File: src/rtl/ratio_clk_pkg.sv
`default_nettype none
// ============================================================================
// Module   : ratio_clk_pkg
// Brief    : Shared types and defaults for the ratio clock generator/monitor.
// Revision : 1.0 - initial release
// ============================================================================
package ratio_clk_pkg;

  // Measurement FSM states of the clock meter.
  typedef enum logic [1:0] {
    ST_IDLE = 2'd0,
    ST_ARM  = 2'd1,
    ST_MEAS = 2'd2
  } meter_state_e;

  localparam int DEF_CNT_W    = 16;
  localparam int DEF_LOCK_CNT = 4;
  // Wide enough for any lock threshold in 1..15.
  localparam int MATCH_W      = 4;

endpackage : ratio_clk_pkg
`default_nettype wire

File: src/rtl/ratio_edge_det.sv
`default_nettype none
// ============================================================================
// Module   : ratio_edge_det
// Brief    : One-register rising-edge detector for a signal that is already
//            synchronous to clk_i.
// Revision : 1.0 - initial release
// ============================================================================
module ratio_edge_det (
  input  logic clk_i,
  input  logic arst_i,
  input  logic d_i,
  output logic rise_o
);

  logic prev_q;
  logic prev_d;

  // Next history value is simply the current input.
  always_comb begin
    prev_d = d_i;
  end

  // History register, cleared by the asynchronous reset.
  always_ff @(posedge clk_i or posedge arst_i) begin
    if (arst_i) prev_q <= 1'b0;
    else        prev_q <= prev_d;
  end

  assign rise_o = d_i & ~prev_q;

endmodule : ratio_edge_det
`default_nettype wire

File: src/rtl/ratio_clk_meter.sv
`default_nettype none
// ============================================================================
// Module   : ratio_clk_meter
// Brief    : Measures period and high time of a clk_i-domain divided clock,
//            compares the period with an expected value and reports lock
//            and stuck-input overflow.
// Revision : 1.0 - initial release
// ============================================================================
module ratio_clk_meter
  import ratio_clk_pkg::*;
#(
  parameter int CNT_W    = DEF_CNT_W,
  parameter int LOCK_CNT = DEF_LOCK_CNT
) (
  input  logic             clk_i,
  input  logic             arst_i,
  input  logic             en_i,
  input  logic             ratio_clk_i,
  input  logic [CNT_W-1:0] exp_period_i,
  output logic [CNT_W-1:0] period_o,
  output logic [CNT_W-1:0] high_o,
  output logic             valid_o,
  output logic             locked_o,
  output logic             ovf_o
);

  localparam logic [MATCH_W-1:0] LOCK_TGT = MATCH_W'(LOCK_CNT);
  localparam logic [CNT_W-1:0]   CNT_MAX  = {CNT_W{1'b1}};
  localparam logic [CNT_W-1:0]   CNT_ONE  = CNT_W'(1);

  meter_state_e       state_q, state_d;
  logic [CNT_W-1:0]   period_cnt_q, period_cnt_d;
  logic [CNT_W-1:0]   high_cnt_q, high_cnt_d;
  logic [CNT_W-1:0]   period_q, period_d;
  logic [CNT_W-1:0]   high_q, high_d;
  logic [MATCH_W-1:0] match_cnt_q, match_cnt_d;
  logic               valid_q, valid_d;
  logic               locked_q, locked_d;
  logic               ovf_q, ovf_d;
  logic               rise;

  ratio_edge_det u_edge (
    .clk_i  (clk_i),
    .arst_i (arst_i),
    .d_i    (ratio_clk_i),
    .rise_o (rise)
  );

  // Next-state, counter, result and lock logic for the measurement FSM.
  always_comb begin
    state_d      = state_q;
    period_cnt_d = period_cnt_q;
    high_cnt_d   = high_cnt_q;
    period_d     = period_q;
    high_d       = high_q;
    match_cnt_d  = match_cnt_q;
    valid_d      = 1'b0;
    locked_d     = locked_q;
    ovf_d        = ovf_q;

    if (!en_i) begin
      // Disable discards any in-flight measurement; results are held.
      state_d      = ST_IDLE;
      period_cnt_d = '0;
      high_cnt_d   = '0;
      match_cnt_d  = '0;
      locked_d     = 1'b0;
      ovf_d        = 1'b0;
    end else begin
      unique case (state_q)
        ST_IDLE: begin
          state_d      = ST_ARM;
          period_cnt_d = '0;
          high_cnt_d   = '0;
          match_cnt_d  = '0;
          locked_d     = 1'b0;
          ovf_d        = 1'b0;
        end
        ST_ARM: begin
          // The arming rise opens a measurement window but reports nothing.
          if (rise) begin
            period_cnt_d = CNT_ONE;
            high_cnt_d   = CNT_ONE;
            state_d      = ST_MEAS;
          end
        end
        ST_MEAS: begin
          if (rise) begin
            period_d     = period_cnt_q;
            high_d       = high_cnt_q;
            valid_d      = 1'b1;
            ovf_d        = 1'b0;
            period_cnt_d = CNT_ONE;
            high_cnt_d   = CNT_ONE;
            // A zero expected period can never equal a real measurement.
            if ((period_cnt_q == exp_period_i) && (exp_period_i != '0)) begin
              if (match_cnt_q != LOCK_TGT) match_cnt_d = match_cnt_q + 1'b1;
            end else begin
              match_cnt_d = '0;
            end
            locked_d = (match_cnt_d == LOCK_TGT);
          end else if (period_cnt_q == CNT_MAX) begin
            // Input stuck or slower than the counter range: re-arm.
            ovf_d        = 1'b1;
            locked_d     = 1'b0;
            match_cnt_d  = '0;
            period_cnt_d = '0;
            high_cnt_d   = '0;
            state_d      = ST_ARM;
          end else begin
            period_cnt_d = period_cnt_q + CNT_ONE;
            high_cnt_d   = high_cnt_q + CNT_W'(ratio_clk_i);
          end
        end
        default: state_d = ST_IDLE;
      endcase
    end
  end

  // State and result registers with asynchronous clear.
  always_ff @(posedge clk_i or posedge arst_i) begin
    if (arst_i) begin
      state_q      <= ST_IDLE;
      period_cnt_q <= '0;
      high_cnt_q   <= '0;
      period_q     <= '0;
      high_q       <= '0;
      match_cnt_q  <= '0;
      valid_q      <= 1'b0;
      locked_q     <= 1'b0;
      ovf_q        <= 1'b0;
    end else begin
      state_q      <= state_d;
      period_cnt_q <= period_cnt_d;
      high_cnt_q   <= high_cnt_d;
      period_q     <= period_d;
      high_q       <= high_d;
      match_cnt_q  <= match_cnt_d;
      valid_q      <= valid_d;
      locked_q     <= locked_d;
      ovf_q        <= ovf_d;
    end
  end

  assign period_o = period_q;
  assign high_o   = high_q;
  assign valid_o  = valid_q;
  assign locked_o = locked_q;
  assign ovf_o    = ovf_q;

endmodule : ratio_clk_meter
`default_nettype wire

File: config.mk
export PLATFORM = asap7
export DESIGN_NAME = ratio_clk_meter
export DESIGN_NICKNAME = d
export VERILOG_FILES = /design/src/rtl/ratio_clk_pkg.sv /design/src/rtl/ratio_edge_det.sv /design/src/rtl/ratio_clk_meter.sv
export SDC_FILE = /design/constraint.sdc
export NUM_CORES = 1
export LEC_CHECK = 0
export ABC_AREA = 1
export BUFFER_PORTS_ARGS = -buffer_cell BUFx3_ASAP7_75t_R
export CAP_MARGIN = 10
export CORE_MARGIN = 1.5
export CORE_UTILIZATION = 59
export CORNER = TC
export CTS_CLUSTER_DIAMETER = 25
export CTS_CLUSTER_SIZE = 24
export DETAILED_ROUTE_END_ITERATION = 16
export GPL_TIMING_DRIVEN = 1
export PLACE_DENSITY_LB_ADDON = 0.12
export SYNTH_ARGS = -nofsm -noshare
export SYNTH_HDL_FRONTEND = slang
export SYNTH_HIERARCHICAL = 1
export SYNTH_MINIMUM_KEEP_SIZE = 0
export SYNTH_SLANG_ARGS = --single-unit
File: constraint.sdc
# times in ps, capacitances in fF
create_clock -name clk_i -period 380 [get_ports clk_i]
set_input_delay 19 -clock clk_i [delete_from_list [all_inputs] [get_ports clk_i]]
set_output_delay 19 -clock clk_i [all_outputs]
set_load 2 [all_outputs]
==> results.yml <==
worst_setup_path:
  ff2ff_setup_slack_ps: 51
  endpoint_kind: "flop"
  crit_path_max_fanout: 13
  slowest_delay_ps: 76
  path_class: "reg2reg"
  start_kind: "flop"
  cp.required_ps: 427
  arrival_ps: 376
  crit_start: "state_q[0]"
  rr_worst_depth: 9
  crit_path_frequent_cell: "INVx2"
  worstReg2RegStart: "state_q[0]"
  path_cells: "INVx3 -> NAND2x2 -> INVx2 -> AND2x4 -> INVx2 -> NAND3x2 -> NOR3x1 -> AND2x2 -> NOR2x1"
  crit_slowest_cell: "DFFASRHQNx1"
synth:
  synth_compound_area_frac: 0.123
  async_flop_share: 1.00
  synthAdderAreaFrac: 0
  ys_types: 35
  synth_comb_area_leader: "simple AND/OR/NAND/NOR gates"
  yosysWarnings: 33
  syn_area_per_cell_um2: 0.142
  ys_seq_area_frac: 0.448
  synth.cell_area_um2: 62.6
  yosys.area.top_type: "DFFASRHQNx1"
  synth-simple-area-share: 0.278
  synth_top_area_share: 0.448
  synthCells: 440
  synth-seq-cells: 74
  synth-xor-area-share: 0.0692
  synth.area.top_cells: "DFFASRHQNx1 (45%), NOR2x1 (8.8%), INVx1 (5.4%)"
  synthFlopType: "DFFASRHQNx1"
  synth_most_common_cell: "INVx1"
  ys_top_cells_by_count: "INVx1 (77), DFFASRHQNx1 (74), NOR2x1 (63)"
floorplan:
  die_y_um: 13.3
  start_util: 0.611
  core_area_um2: 102
  die-area_um2: 177
  die_x_um: 13.3
  ios: 55
  rows: 37
sta:
  finalCritPeriodShare: 0.867
  grt_setup_unrepaired: "no"
  holdWs_ps: 15.5
  fin_ws_ps: 50.6
  tightest_slew_ps: 185
  min_period_ps: 329
  slew_headroom: 0.423
  tns_ps: 0
  hold_viol: 0
  fmax_ghz: 3.04
  clock-skew-final_ps: 5.68
  maxSlewViolCount: 0
  setup_viol: 0
power:
  p_int_w: 0.000356
  leakage_nw: 51.5
  peakVddDrop_mv: 3.05
  power_density_nw_per_um2: 7260
  switching_share: 0.341
  pwr-share-clk: 0.273
  p_comb_frac: 0.309
  p_seq_frac: 0.419
  switchingPower_w: 0.000184
run:
  max-cap-violations: 0
drt:
  vias: 4085
  routed_wl_um: 1110
  drtPass1Iterations: 2
  drcViolationCount: 0
  drt_iter0_markers: 75
  via_per_inst: 6.19
  routedWlPerCell_um: 1.67
  drt.antenna.violating_nets: 0
clock_tree:
  cts_buffers: 9
  cts_tree: "built"
  clk_pin_slew_worst_paths_ps: 36
  cts_resized: 0
  clk-insertion-delay-late_ps: 65
  cts-root-buf: "BUFx2"
  cts_hold_buf: 11
  clockBufferDepth: 2
  cts-htree-levels: 3
  cts.sinks: 74
  postCtsSetupRepairBufs: 0
layout:
  areaGrowthSynthToFinish_pct: 18.7
  antenna_cells: 0
  num-nets-final: 601
  layout-drive-gt1-share: 0.271
  final_cell_count_no_fill: 660
  fillers: 539
placed_design:
  placed_cells: 633
  port_buffers: 54
  dp_hpwl_um: 837
  pre_cts_ws_ps: 60.5
  gp_congestion: 0.547
worst_hold_path:
  hold_path_class: "in2async"
global_routing:
  first_global_vias: 3799
  overflow: 0
  grt_pass1_wl_um: 1860
  grt_usage: 0.0793
  grt_max_degree: 42
outcome:
  status: "complete, no violations"
==> sequential cells by signal (all words and copies together), names as in the netlist <==
register	cells
valid_o	1
high_cnt_q	16
ovf_o	1
locked_o	1
match_cnt_q	4
state_q	2
period_o	16
high_o	16
u_edge/prev_q	1
period_cnt_q	16
==> per-stage QoR <==
step           utilization  instance area, µm²  total power [W]
2_1_floorplan            -                65.8         0.000343
3_3_place_gp         0.701                71.9         0.000396
3_5_place_dp         0.701                71.9         0.000398
4_1_cts              0.725                74.3         0.000544
5_1_grt              0.725                74.3         0.000561
6_report             0.725                74.3         0.000540
==> layout make-up <==
| cell class | count | area [µm²] | area share |
|---|---|---|---|
| clock buffer | 13 | 1.41 | 0.0190 |
| clock inverter | 3 | 0.219 | 0.00294 |
| inverter | 82 | 3.75 | 0.0504 |
| multi-input combinational | 270 | 29.4 | 0.396 |
| sequential | 74 | 28.1 | 0.378 |
| tap | 74 | 2.16 | 0.0290 |
| tie | 74 | 3.24 | 0.0436 |
| timing repair buffer | 70 | 6.02 | 0.0811 |
==> worst paths after layout <==
path,endpoint
worst max-delay path,high_cnt_q[14]
worst min-delay path,u_edge/prev_q
worst max register to register,high_cnt_q[14]
worst min register to register,match_cnt_q[2]
max in group asynchronous,period_cnt_q[14]
min in group clk_i,high_cnt_q[0]
==> cell usage in the layout (no fill, tap or decap), types with 11 or more instances in the layout <==
master	Yosys	routed
NAND2x1	38	38
DFFASRHQNx1	74	74
OA21x2	11	11
AND3x1	17	17
XOR2x2	21	21
BUFx2	5	20
BUFx3	3	58
NOR2x1	63	63
INVx1	77	76
TIEHIx1	2	74
AO21x1	38	38
==> logic make-up after synthesis <==
logic type,after synthesis
and+or+nand+nor,170
buffers and inverters,94
DFF,74
AOI/OAI and AO/OA,73
xor gates and xnor gates,27
other,2
==> power by group through the flow <==
stage	clock, W	sequential (W)	combinational (W)
after floorplan	0	0.000230	0.000113
after CTS	0.000149	0.000226	0.000168
after global placement	0	0.000232	0.000165
after global routing	0.000157	0.000228	0.000176
final	0.000147	0.000226	0.000166
after detailed placement	0	0.000232	0.000166
==> layer usage <==
layer | track usage | routed length (µm) | share of wire
M7 | 0 | 0 | 0
M6 | 0 | 0 | 0
M5 | 0.0280 | 34 | 0.031
M4 | 0.0173 | 85 | 0.077
M3 | 0.158 | 556 | 0.50
M2 | 0.186 | 428 | 0.39
==> critical path: cells and delay by family, from the launching register on <==
kind	cells	cell delay (ps)
simple gates	6	158
buf+inv	3	71
flops	1	76
No activity file was read; power rests on OpenSTA's default activity.
